--- config.mk ---
export PLATFORM = asap7
export DESIGN_NAME = qpu_lsu_agu
export DESIGN_NICKNAME = d
export VERILOG_FILES = /design/src/rtl/qpu_lsu_agu_pkg.sv /design/src/rtl/qpu_lsu_agu_lanes.sv /design/src/rtl/qpu_lsu_agu.sv
export SDC_FILE = /design/constraint.sdc
export NUM_CORES = 1
export LEC_CHECK = 0
export ABC_AREA = 1
export BUFFER_PORTS_ARGS = -buffer_cell BUFx4_ASAP7_75t_R
export CAP_MARGIN = 20
export CORE_ASPECT_RATIO = 2
export CORE_MARGIN = 0.75
export CORE_UTILIZATION = 55
export CORNER = BC
export CTS_BUF_LIST = BUFx8_ASAP7_75t_R
export DETAILED_ROUTE_END_ITERATION = 8
export PLACE_DENSITY = 0.93
export SLEW_MARGIN = 20
export SYNTH_ARGS = -nofsm -noshare
export SYNTH_HDL_FRONTEND = slang
export SYNTH_SLANG_ARGS = --single-unit
--- constraint.sdc ---
# times in ps, capacitances in fF
create_clock -name clk -period 280 [get_ports clk]
set_input_delay 56 -clock clk [delete_from_list [all_inputs] [get_ports clk]]
set_output_delay 56 -clock clk [all_outputs]
set_load 0.5 [all_outputs]
--- src/rtl/qpu_lsu_agu_pkg.sv ---
// Shared size encodings, FSM state codes and helpers for the LSU address-generation stage.
package qpu_lsu_agu_pkg;

   localparam logic [1:0] QPU_LSU_SIZE_B = 2'b00;
   localparam logic [1:0] QPU_LSU_SIZE_H = 2'b01;
   localparam logic [1:0] QPU_LSU_SIZE_W = 2'b10;

   localparam logic [1:0] AGU_ST_IDLE = 2'b00;
   localparam logic [1:0] AGU_ST_CMD  = 2'b01;
   localparam logic [1:0] AGU_ST_EXCP = 2'b10;

   // The reserved size code behaves exactly like a word access.
   function automatic logic [1:0] agu_norm_size(input logic [1:0] size);
      return (size == 2'b11) ? QPU_LSU_SIZE_W : size;
   endfunction

endpackage

--- src/rtl/qpu_lsu_agu_lanes.sv ---
// Combinational byte-lane mask, replicated store data and alignment decode for one access.
// QPU_AGU_MISALGN_CHK_EN: flag misaligned accesses; otherwise low address bits are forced aligned.
module qpu_lsu_agu_lanes
   import qpu_lsu_agu_pkg::*;
#(
   parameter int XLEN = 32,
   parameter int AW   = 32
) (
   input  logic [1:0]        size,
   input  logic              load,
   input  logic [AW-1:0]     addr_raw,
   input  logic [XLEN-1:0]   rs2,
   output logic [AW-1:0]     addr,
   output logic [XLEN/8-1:0] wmask,
   output logic [XLEN-1:0]   wdata,
   output logic              misaligned
);

   localparam int MW = XLEN / 8;

   logic [1:0] sz;

   always_comb begin
      sz         = agu_norm_size(size);
      addr       = addr_raw;
      misaligned = 1'b0;
`ifdef QPU_AGU_MISALGN_CHK_EN
      misaligned = ((sz == QPU_LSU_SIZE_H) & addr_raw[0]) |
                   ((sz == QPU_LSU_SIZE_W) & (|addr_raw[1:0]));
`else
      if (sz == QPU_LSU_SIZE_H) begin
         addr[0] = 1'b0;
      end else if (sz == QPU_LSU_SIZE_W) begin
         addr[1:0] = 2'b00;
      end
`endif

      wmask = '0;
      if (!load) begin
         case (sz)
            QPU_LSU_SIZE_B: wmask = {{(MW-1){1'b0}}, 1'b1} << addr[1:0];
            QPU_LSU_SIZE_H: wmask = {{(MW-2){1'b0}}, 2'b11} << {addr[1], 1'b0};
            default:        wmask = '1;
         endcase
      end

      case (sz)
         QPU_LSU_SIZE_B: wdata = {(XLEN/8){rs2[7:0]}};
         QPU_LSU_SIZE_H: wdata = {(XLEN/16){rs2[15:0]}};
         default:        wdata = rs2;
      endcase
   end

endmodule

--- src/rtl/qpu_lsu_agu.sv ---
// Load/store address generation: addr = rs1 + imm, lane mask/data, alignment check, ICB cmd out.
// Latency 1 (all outputs registered); one request per 2 cycles; dispatch stalled until cmd/excp taken.
// QPU_AGU_MISALGN_CHK_EN enables the misaligned-exception path; default build has no exceptions.
module qpu_lsu_agu
   import qpu_lsu_agu_pkg::*;
#(
   parameter int XLEN = 32,
   parameter int AW   = 32,
   parameter int TW   = 6
) (
   input  logic              clk,
   input  logic              rst_n,
   input  logic              agu_i_valid,
   output logic              agu_i_ready,
   input  logic [XLEN-1:0]   agu_i_rs1,
   input  logic [XLEN-1:0]   agu_i_imm,
   input  logic [XLEN-1:0]   agu_i_rs2,
   input  logic              agu_i_load,
   input  logic [1:0]        agu_i_size,
   input  logic [TW-1:0]     agu_i_itag,
   output logic              agu_icb_cmd_valid,
   input  logic              agu_icb_cmd_ready,
   output logic [AW-1:0]     agu_icb_cmd_addr,
   output logic              agu_icb_cmd_read,
   output logic [XLEN-1:0]   agu_icb_cmd_wdata,
   output logic [XLEN/8-1:0] agu_icb_cmd_wmask,
   output logic [TW-1:0]     agu_icb_cmd_itag,
   output logic              agu_excp_valid,
   input  logic              agu_excp_ready,
   output logic [AW-1:0]     agu_excp_badaddr,
   output logic              agu_excp_ld,
   output logic [TW-1:0]     agu_excp_itag,
   output logic              agu_active
);

   logic [1:0]        state;
   logic [XLEN-1:0]   sum;
   logic [AW-1:0]     addr_raw;
   logic [AW-1:0]     addr_nxt;
   logic [XLEN/8-1:0] wmask_nxt;
   logic [XLEN-1:0]   wdata_nxt;
   logic              misaligned;
   logic              accept;

   logic [AW-1:0]     addr_q;
   logic              read_q;
   logic [XLEN-1:0]   wdata_q;
   logic [XLEN/8-1:0] wmask_q;
   logic [TW-1:0]     itag_q;

   assign sum      = agu_i_rs1 + agu_i_imm;
   assign addr_raw = sum[AW-1:0];
   assign accept   = agu_i_valid & (state == AGU_ST_IDLE);

   qpu_lsu_agu_lanes #(
      .XLEN (XLEN),
      .AW   (AW)
   ) u_lanes (
      .size       (agu_i_size),
      .load       (agu_i_load),
      .addr_raw   (addr_raw),
      .rs2        (agu_i_rs2),
      .addr       (addr_nxt),
      .wmask      (wmask_nxt),
      .wdata      (wdata_nxt),
      .misaligned (misaligned)
   );

   always_ff @(posedge clk or negedge rst_n) begin
      if (!rst_n) begin
         state <= AGU_ST_IDLE;
      end else begin
         case (state)
            AGU_ST_IDLE: if (agu_i_valid) state <= misaligned ? AGU_ST_EXCP : AGU_ST_CMD;
            AGU_ST_CMD:  if (agu_icb_cmd_ready) state <= AGU_ST_IDLE;
            AGU_ST_EXCP: if (agu_excp_ready) state <= AGU_ST_IDLE;
            default:     state <= AGU_ST_IDLE;
         endcase
      end
   end

   // Payload only loads in IDLE, so it stays stable for as long as a handshake is stalled.
   always_ff @(posedge clk or negedge rst_n) begin
      if (!rst_n) begin
         addr_q  <= '0;
         read_q  <= 1'b0;
         wdata_q <= '0;
         wmask_q <= '0;
         itag_q  <= '0;
      end else if (accept) begin
         addr_q  <= addr_nxt;
         read_q  <= agu_i_load;
         wdata_q <= wdata_nxt;
         wmask_q <= wmask_nxt;
         itag_q  <= agu_i_itag;
      end
   end

   assign agu_i_ready       = (state == AGU_ST_IDLE);
   assign agu_active        = agu_i_valid | (state != AGU_ST_IDLE);

   assign agu_icb_cmd_valid = (state == AGU_ST_CMD);
   assign agu_icb_cmd_addr  = addr_q;
   assign agu_icb_cmd_read  = read_q;
   assign agu_icb_cmd_wdata = wdata_q;
   assign agu_icb_cmd_wmask = wmask_q;
   assign agu_icb_cmd_itag  = itag_q;

`ifdef QPU_AGU_MISALGN_CHK_EN
   assign agu_excp_valid    = (state == AGU_ST_EXCP);
   assign agu_excp_badaddr  = addr_q;
   assign agu_excp_ld       = read_q;
   assign agu_excp_itag     = itag_q;
`else
   assign agu_excp_valid    = 1'b0;
   assign agu_excp_badaddr  = '0;
   assign agu_excp_ld       = 1'b0;
   assign agu_excp_itag     = '0;
`endif

endmodule

=== Word-level counts from Yosys, hierarchy flattened ===
Index checks and enable logic that the tools add are counted.

* Word-level logic and storage cells: 34
* Flip-flop bits (word level): 77
* Input port bits: 110

* Add/sub/neg operators: 1
* Reductions and logical operators: 4
* Equal/unequal tests: 8
* Mux-type cells: 11
* Shift operators: 2
* Bitwise gates (word level): 2

{| class="wikitable"
|+ Operators by type and width
! kind !! count
|-
| one-hot mux 32 bit (2 select lines) || 1
|-
| adder 32 bit || 1
|-
| two-way mux 2 bit || 5
|-
| one-hot mux 4 bit (2 select lines) || 1
|-
| equality test 2 bit (second input constant) || 3
|-
| one-hot mux 2 bit (3 select lines) || 1
|-
| equality test 2 x 1 -> 1 bit (second input constant) || 2
|-
| logical NOT 2 bit || 2
|-
| two-way mux 4 bit || 1
|-
| inequality test 2 bit (second input constant) || 2
|-
| left shift 1 x 2 -> 4 bit (first input constant) || 1
|-
| left shift 2 x 2 -> 4 bit (first input constant) || 1
|-
| AND reduction 3 bit || 1
|-
| two-way mux 1 bit || 2
|-
| inequality test 2 x 1 -> 1 bit (second input constant) || 1
|-
| nonzero test 2 bit || 1
|-
| bitwise AND 1 bit || 1
|-
| bitwise OR 1 bit || 1
|}

=== Longest topological paths before layout ===
Gate-level depths: netlist of run 1.

* Word-level depth: 8
* Gate-level depth with buffers: 11
* Depth with buffers taken out: 11

=== Hierarchy ===
Synthesis of run 1 repeated with hierarchy kept, for this count alone.

* Cell total of the unflattened synthesis: 963
* Area, all modules: 112.485 um2

{| class="wikitable"
|+ By module, submodules not included
! module !! area an instance (um2) !! instances !! cells an instance
|-
| qpu_lsu_agu || 101.302 || 1 || 835
|-
| qpu_lsu_agu_lanes || 11.183 || 1 || 128
|}

=== Worst setup path before layout of run 1 ===
No wires, ideal clock.

* Path kind: input-to-reg
* Start point: in agu_i_rs1[0]
* End point: reg addr_q[16], in the netlist agu_icb_cmd_addr[16]
* Path slack: 61.4 ps
* Setup time: 14.7 ps
* Stages: 9
* Data arrival time: 203.9 ps
* Path buffers: 0
* Path through: NAND2x1 > INVx1 > FAx1 > NOR2x1 > AOI21x1 > OAI21x1 > AO21x1 > XOR2x2 > AO21x2

* Cells in the longest elaborated chain, start to end: 1

{| class="wikitable"
|+ RTL lines
! item !! RTL line !! RTL
|-
| start: declaration || qpu_lsu_agu.sv:15 || <nowiki>input logic [XLEN-1:0] agu_i_rs1,</nowiki>
|-
| adder 32 bit || qpu_lsu_agu.sv:51 || <nowiki>assign sum = agu_i_rs1 + agu_i_imm;</nowiki>
|-
| end signal: assignment || qpu_lsu_agu.sv:91 || <nowiki>addr_q <= addr_nxt;</nowiki>
|-
| end: declaration || qpu_lsu_agu.sv:45 || <nowiki>logic [AW-1:0] addr_q;</nowiki>
|}

Every way passes these cells.
A chain may end at the register's enable or synchronous reset.

=== Final worst setup path of run 1 ===
* Start point: in agu_i_rs1[0]
* End point: reg addr_q[28], in the netlist agu_icb_cmd_addr[28]

The elaborated chain is that of the path after synthesis.

==> metrics.md, run 1 <==
| Metric | Value |
|---|---|
| HPWL after DPL | `2100 µm` |
| Setup ws final | `62.5 ps` |
| Clk Latency, worst-skew pair | `just over 40 ps` |
| Die area | `243 µm²` |
| Total Power | `1.81 mW` |
| Placed inst area | `133 µm²` |
| CP max FO | `3` |
| Root Buffer Master | `BUFx8` |
| Area of the core | `slightly below 200 µm²` |
| Vias in the first global route | `8200` |
| Die Ht | `~21 µm` |
| Clock sink count | `76` |
| Vias per inst | `slightly above 6` |
| Sw Ratio | `0.370` |
| CP required | `between 300 and 400 ps` |
| IO Port Bufs | `~190` |
| Final WL | `2370 µm` |
| Clk network pwr share | `0.183` |
| DRC | `0` |
| Setup crit start kind | `primary input` |
| DR pass1 iterations | `3` |
| Detail Route Antenna Nets | `0` |
| Status | `finished clean` |
| Placed Cells | `1291` |
| FMAX | `4.60 GHz` |
| Synth area leader | `DFFASRHQNx1` |
| Post-route minimum period | `between 200 and 250 ps` |
| Reg2Reg Setup Slack | `approximately 85 ps` |
| Rel. slew slack | `0.452` |
| Final std cells w/o fill | `around 1300` |
| Pwr per Cell Area | `~13000 nW/µm²` |
| Nets | `roughly 1300` |
| Fraction of the mapped netlist area in adder cells | `0.00189` |
| Worst-Margin Slew | `about 180 ps` |
| Clock Path Buffers | `2` |
| H-tree depth | `3` |
| Compound-gate portion of the synthesized area | `0.242` |
| RSZ-0062 raised after global routing | `false` |
| Fraction of registers with async set/reset | `1.00` |
| Xor/xnor cell area share of the yosys netlist | `0.115` |
| M4 routed WL | `151 µm` |
| Post-Synthesis Cells | `899` |
| Area growth from synthesis to layout | `24.7%` |
| Tcrit/Tclk final | `0.777` |
| Leak | `between 70 and 80 nW` |
| Simple-Gate Fraction of Synth Area | `0.268` |
| Predominant post-synthesis flop cell | `DFFASRHQNx1` |
| Max IR drop VDD | `between 0.006 and 0.007 V` |
| Final setup viols | `0` |
| Post-synthesis sequential element count | `between 70 and 80` |
| P_int | `about 1.1 mW` |
| Max-cap violations | `0` |
| Hold WC Path Type | `primary input to flop` |
| Setup TNS Final | `0 ps` |
| Comb pwr share | `0.505` |
| # IOs | `roughly 230` |
| Avg Inst Size Synth | `approximately 0.12 µm²` |
| Synth top area cells | `DFFASRHQNx1 27%, NOR2x1 9.7%, NAND2x1 7.7%, OAI21x1 7.3%, AOI21x1 7.2%` |
| Ys Warns | `1` |
| Final Instance Area | `about 130 µm²` |
| Via count | `7932` |
| # diodes | `0` |
| GRT Util Overall | `0.122` |
| Worst EP arrival | `between 200 and 250 ps` |
| Netlist cell types | `33` |
| CTS resizes | `0` |
| M3 WL | `~1500 µm` |
| Site row count | `between 70 and 80` |
| Dpl ws | `~27 ps` |
| P_sw | `approximately 0.67 mW` |
| Post-Syn Area | `around 110 µm²` |
| Routed length per instance | `roughly 1.8 µm` |
| Setup crit end kind | `flop` |
| Cts bufs inserted | `9` |
| Final hold violations | `0` |
| Global-route wire length before repair | `around 3800 µm` |
| Sequential Power Share | `0.312` |
| Congestion Overflow GR | `0` |
| Final Max Slew Viols | `0` |
| Sequential area share after synthesis | `0.266` |
| Largest net degree at the start of global routing | `77` |
| CTS Hold Bufs | `0` |
| Gpl congestion | `0.548` |
| 1st-iter DRT viols | `between 100 and 150` |
| Die X | `roughly 11 µm` |
| Clock Skews | `between 2 and 3 ps` |
| M2 wire length | `638 µm` |
| Setup bufs post-CTS | `0` |
| Clock-pin slew on the worst setup and hold paths | `approximately 13 ps` |
| Number of fill cells | `around 1100` |
| CTS tree | `built` |
| Initial Utilization | `0.555` |
| Setup Crit Path Kind | `primary input to flop` |
| Share of layout cells above drive strength 1 | `0.317` |
| Largest family of logic cells by synthesized area | `simple AND/OR/NAND/NOR gates` |
| Post-synth top area share | `0.266` |
-- logic make-up (layout without fill, tap and decap cells) --
group | count (synthesis) | count (layout)
and+or+nand+nor | 297 | 297
adders and majority gates | 1 | 1
AOI/OAI and AO/OA | 229 | 229
buffers and inverters | 217 | 365
DFF | 76 | 76
xor gates and xnor gates | 77 | 77
other | 2 | 116
-- registers in the layout, summed over array words and instances, names as in the netlist --
| name | flops |
|---|---|
| agu_icb_cmd_addr | 32 |
| agu_icb_cmd_wmask | 4 |
| agu_icb_cmd_wdata | 32 |
| state | 1 |
| agu_icb_cmd_itag | 6 |
| agu_icb_cmd_read | 1 |
-- power by group through the flow --
stage          clock network [mW]  logic [mW]  registers [mW]
2_1_floorplan                   0       0.589           0.563
3_3_place_gp                    0       0.901           0.568
3_5_place_dp                    0       0.910           0.571
4_1_cts                     0.331       0.913           0.563
5_1_grt                     0.344       0.951           0.568
6_report                    0.330       0.913           0.563
-- worst max-delay path, cell delays in order --
cell     delay, ps
BUFx4           17
NAND2x1         13
INVx1           13
FAx1            24
NOR2x1          20
AOI21x1         19
NOR2x1          13
OAI21x1         20
NOR2x1          14
NOR3x1          10
OAI21x1          9
NAND2x1         12
-- worst paths after layout --
| kind | depth (start not counted) | endpoint | from |
|---|---|---|---|
| setup reg to reg | 4 | agu_icb_cmd_addr[25]$_DFFE_PN0P_ | state[0]$_DFFE_PN0P_ |
| min in group asynchronous | 1 | agu_icb_cmd_itag[5]$_DFFE_PN0P_ | rst_n |
| hold / removal | 2 | state[0]$_DFFE_PN0P_ | agu_icb_cmd_ready |
| setup / recovery | 12 | agu_icb_cmd_addr[28]$_DFFE_PN0P_ | agu_i_rs1[0] |
| hold reg to reg | 1 | agu_icb_cmd_wmask[2]$_DFFE_PN0P_ | agu_icb_cmd_wmask[2]$_DFFE_PN0P_ |
| max in group asynchronous | 1 | agu_icb_cmd_addr[28]$_DFFE_PN0P_ | rst_n |
-- cells in the final DEF (no fill, tap or decap), types with 4 or more instances in the layout --
master / instances
NOR2x1: 120
OR2x2: 4
AOI21x1: 67
AND3x1: 16
OAI21x1: 68
NOR3x1: 9
TIEHIx1: 76
INVx2: 17
TIELOx1: 40
BUFx4: 186
BUFx3: 4
OA22x2: 7
AOI22x1: 24
AND2x2: 13
XOR2x1: 4
XNOR2x2: 26
OA21x2: 4
BUFx8: 10
NOR2x2: 12
NAND2x1: 95
AO21x1: 51
INVx1: 140
NAND2x2: 25
DFFASRHQNx1: 76
XOR2x2: 47
-- Yosys cell counts (all sizes together), types with 7 or more instances --
| cell type | number |
|---|---|
| XOR2 | 51 |
| XNOR2 | 26 |
| AOI21 | 67 |
| AOI22 | 24 |
| INV | 157 |
| NAND2 | 120 |
| NOR3 | 9 |
| AO21 | 54 |
| OAI21 | 68 |
| AND3 | 16 |
| BUF | 60 |
| DFFASRHQN | 76 |
| OA22 | 7 |
| AND2 | 15 |
| NOR2 | 132 |
-- metal layers --
metal,track usage,part of all wire
M2,0.192,0.27
M3,0.316,0.61
M4,0.0242,0.064
M5,0.0492,0.055
M6,0,0
M7,0,0
-- through the flow --
step	hold WS, ps	utilization
after global routing	22.9	0.692
after detailed placement	39.0	0.681
after CTS	23.6	0.692
final	25.1	0.692
after global placement	39.0	0.681
after floorplan	37.9	-
-- final cells by class --
type / instances / area, µm² / share of cell area
timing repair buffer: 192 / 19.6 / 0.146
tie: 116 / 5.07 / 0.0376
sequential: 76 / 28.8 / 0.214
multi-input combinational: 604 / 67.7 / 0.502
clock inverter: 6 / 0.467 / 0.00346
inverter: 157 / 7.14 / 0.0530
tap: 146 / 4.26 / 0.0316
clock buffer: 10 / 1.75 / 0.0130
No activity file was read; power rests on OpenSTA's default activity.
==> run 2, diff against run 1 <==
--- a/config.mk
+++ b/config.mk
@@ -10,11 +10,11 @@
 export CAP_MARGIN = 20
 export CORE_ASPECT_RATIO = 2
 export CORE_MARGIN = 0.75
-export CORE_UTILIZATION = 55
+export CORE_UTILIZATION = 50
 export CORNER = BC
 export CTS_BUF_LIST = BUFx8_ASAP7_75t_R
 export DETAILED_ROUTE_END_ITERATION = 8
-export PLACE_DENSITY = 0.93
+export PLACE_DENSITY = 0.9
 export SLEW_MARGIN = 20
 export SYNTH_ARGS = -nofsm -noshare
 export SYNTH_HDL_FRONTEND = slang
==> constraint.sdc (replaced) <==
# times in ps, capacitances in fF
create_clock -name clk -period 200 [get_ports clk]
set_input_delay 40 -clock clk [delete_from_list [all_inputs] [get_ports clk]]
set_output_delay 40 -clock clk [all_outputs]
set_load 0.5 [all_outputs]
==> run 2 against run 1 <==
Against the previous run: die area rose by 9.0%; global-route usage shrank 0.25 points; via count up 4.2%; core utilization is 0.82 points lower; final area rose by 7.9%; worst hold slack worse by 17 ps; sequential share of layout area fell by 1.6 points; critical path depth stayed put; final cell count rose by 9.4%; clock skew is 0.069 ps higher; wire length up 5.8%; combinational power grew 51%; critical path type unchanged.
==> metrics.md, run 2 (synthesis results as in run 1) <==
| Metric | Value |
|---|---|
| Pwr per Cell Area | `roughly 18000 nW/µm²` |
| Tcrit/Tclk final | `0.967` |
| Detail Route Antenna Nets | `0` |
| Gpl congestion | `0.563` |
| Reg2Reg Setup Slack | `17 ps` |
| CP bufs+invs | `2` |
| Final core occ | `0.684` |
| Vias per inst | `about 5.8` |
| Hold WC Path Type | `primary input to flop` |
| 1st-iter DRT viols | `60` |
| Routed length per instance | `between 1.5 and 2 µm` |
| Clk network pwr share | `0.167` |
| Reg area | `a little under 30 µm²` |
| RSZ-0062 raised after global routing | `false` |
| Post-route minimum period | `between 150 and 200 ps` |
| Max incr delay on CP | `approximately 23 ps` |
| Final Max Slew Viols | `0` |
| Worst r2r path cells | `6` |
| DR pass1 iterations | `3` |
| Commonest cells after routing, fill and taps aside | `186 x BUFx4, 139 x INVx1, 120 x NOR2x1` |
| Via count | `approximately 8300` |
| Cell Chain, Critical Path | `BUFx4, NAND2x1, INVx2, FAx1, NOR2x1, AOI21x1, NOR2x1, OAI21x1, NOR2x1, NOR3x1, OAI21x1, NAND2x1` |
| Die X | `between 10 and 15 µm` |
| GRT Util Overall | `0.120` |
| M4 usage | `0.0211` |
| CP top delay family | `simple AND/OR/NAND/NOR gates` |
| Initial Utilization | `0.508` |
| H-tree depth | `3` |
| Slowest CP cell | `FAx1` |
| Die area | `265 µm²` |
| # IOs | `around 230` |
| CP max FO | `3` |
| Comb pwr share | `0.530` |
| IO Port Bufs | `between 150 and 200` |
| Area of the core | `213 µm²` |
| Max IR drop VDD | `approximately 0.011 V` |
| Die Ht | `roughly 22 µm` |
| Final hold violations | `0` |
| Setup crit end kind | `flop` |
| Root Buffer Master | `BUFx8` |
| HPWL after DPL | `roughly 2300 µm` |
| FMAX | `approximately 5.2 GHz` |
| Busiest metal layer after global routing | `M3` |
| Hold path cells | `2` |
| Clk Latency, worst-skew pair | `41 ps` |
| Cell count along the critical path | `12` |
| Clock sink count | `76` |
| M2 GRT Util | `0.201` |
| Area growth from synthesis to layout | `34.6%` |
| Multi-input gate area | `67.7 µm²` |
| Setup Crit Path Kind | `primary input to flop` |
| Nets | `between 1000 and 1500` |
| Site row count | `76` |
| Congestion Overflow GR | `0` |
| CP required | `226 ps` |
| DRC | `0` |
| Share of layout cells above drive strength 1 | `0.380` |
| Sw Ratio | `0.365` |
| Clock Skews | `around 2.7 ps` |
| Largest net degree at the start of global routing | `49` |
| Worst EP arrival | `around 220 ps` |
| Worst path most repeated cell | `NOR2x1` |
| Max-cap violations | `0` |
| Setup crit start kind | `primary input` |
| Number of fill cells | `1111` |
| Final WL | `approximately 2500 µm` |
| Clock-pin slew on the worst setup and hold paths | `roughly 13 ps` |
| Final setup viols | `0` |
| Grt M3 use | `0.307` |
| P_sw | `about 0.95 mW` |
| Clock Path Buffers | `2` |
| Status | `finished clean` |
| P_int | `between 1.5 and 2 mW` |
| Worst-Margin Slew | `95.0 ps` |
| Leak | `~82 nW` |
| CTS Hold Bufs | `0` |
| Rel. slew slack | `0.703` |
| Commonest non-fill, non-tap cell in the layout | `BUFx4` |
| Cts bufs inserted | `9` |
| Total Power | `around 2.6 mW` |
| Sequential Power Share | `0.303` |
| CTS tree | `built` |
| Global-route wire length before repair | `roughly 4000 µm` |
| Vias in the first global route | `8480` |
| # diodes | `0` |
run 2: cell types whose count changed in the layout (fill, tap and decap cells not counted):
cell | before | now
BUFx3 | 4 | 116
BUFx6f | 2 | 8
INVx1 | 140 | 139
BUFx8 | 10 | 9
INVx3 | 3 | 4
run 2: power by group through the flow:
stage	Sequential [mW]	Clock (mW)	Combinational, mW
floorplan	0.788	0	0.824
global placement	0.800	0	1.37
detailed placement	0.803	0	1.38
CTS	0.793	0.442	1.39
global route	0.801	0.457	1.44
finish	0.792	0.437	1.38
run 2: layer usage:
layer  vias up  wire length [µm]
M7           -                 0
M1        3402                 -
M6           0                 0
M2        4348               671
M4         106               189
M3         411              1550
M5           0               102
run 2: cell type report:
class | count | share of cell area
Tap cell | 152 | 0.0305
Multi-Input combinational cell | 604 | 0.465
Sequential cell | 76 | 0.198
Clock buffer | 9 | 0.0108
Timing Repair Buffer | 310 | 0.208
Inverter | 157 | 0.0492
Clock inverter | 6 | 0.00331
Tie cell | 116 | 0.0349
run 2: worst register-to-register path, stage by stage, from the launching register on:
cell and delay (ps):
DFFASRHQNx1 46, BUFx3 18, AND2x2 18, INVx2 8, BUFx6f 24, AOI21x1 41, AOI22x1 16
run 2: final timing paths:
path                                                   from                                 to
setup / recovery                               agu_i_rs1[0]   agu_icb_cmd_addr[28]$_DFFE_PN0P_
hold / removal                            agu_icb_cmd_ready               state[0]$_DFFE_PN0P_
setup reg to reg                       state[0]$_DFFE_PN0P_  agu_icb_cmd_wdata[10]$_DFFE_PN0P_
hold reg to reg            agu_icb_cmd_wmask[3]$_DFFE_PN0P_   agu_icb_cmd_wmask[3]$_DFFE_PN0P_
max in group asynchronous                             rst_n  agu_icb_cmd_wdata[12]$_DFFE_PN0P_
min in group asynchronous                             rst_n    agu_icb_cmd_addr[0]$_DFFE_PN0P_
run 2: stage by stage:
step | area (µm²) | hold WS, ps | TNS, ps | setup WS, ps | instances
2_1_floorplan | 113 | 23.1 | 0 | 0.543 | 1013
3_3_place_gp | 143 | 39.2 | -401 | -28.2 | 1414
3_5_place_dp | 143 | 39.4 | -450 | -31.9 | 1414
4_1_cts | 145 | 6.85 | 0 | 1.87 | 1429
5_1_grt | 145 | 6.19 | 0 | 0.208 | 1430
6_report | 145 | 8.52 | 0 | 6.55 | 1430
run 2: repair_timing:
item / CTS / global route
gates resized for setup: 3 / 0
endpoints found under the setup margin: 1 / 1
endpoints found under the hold margin: 0 / 0
pin swaps: 0 / 0
setup buffers: 0 / 1
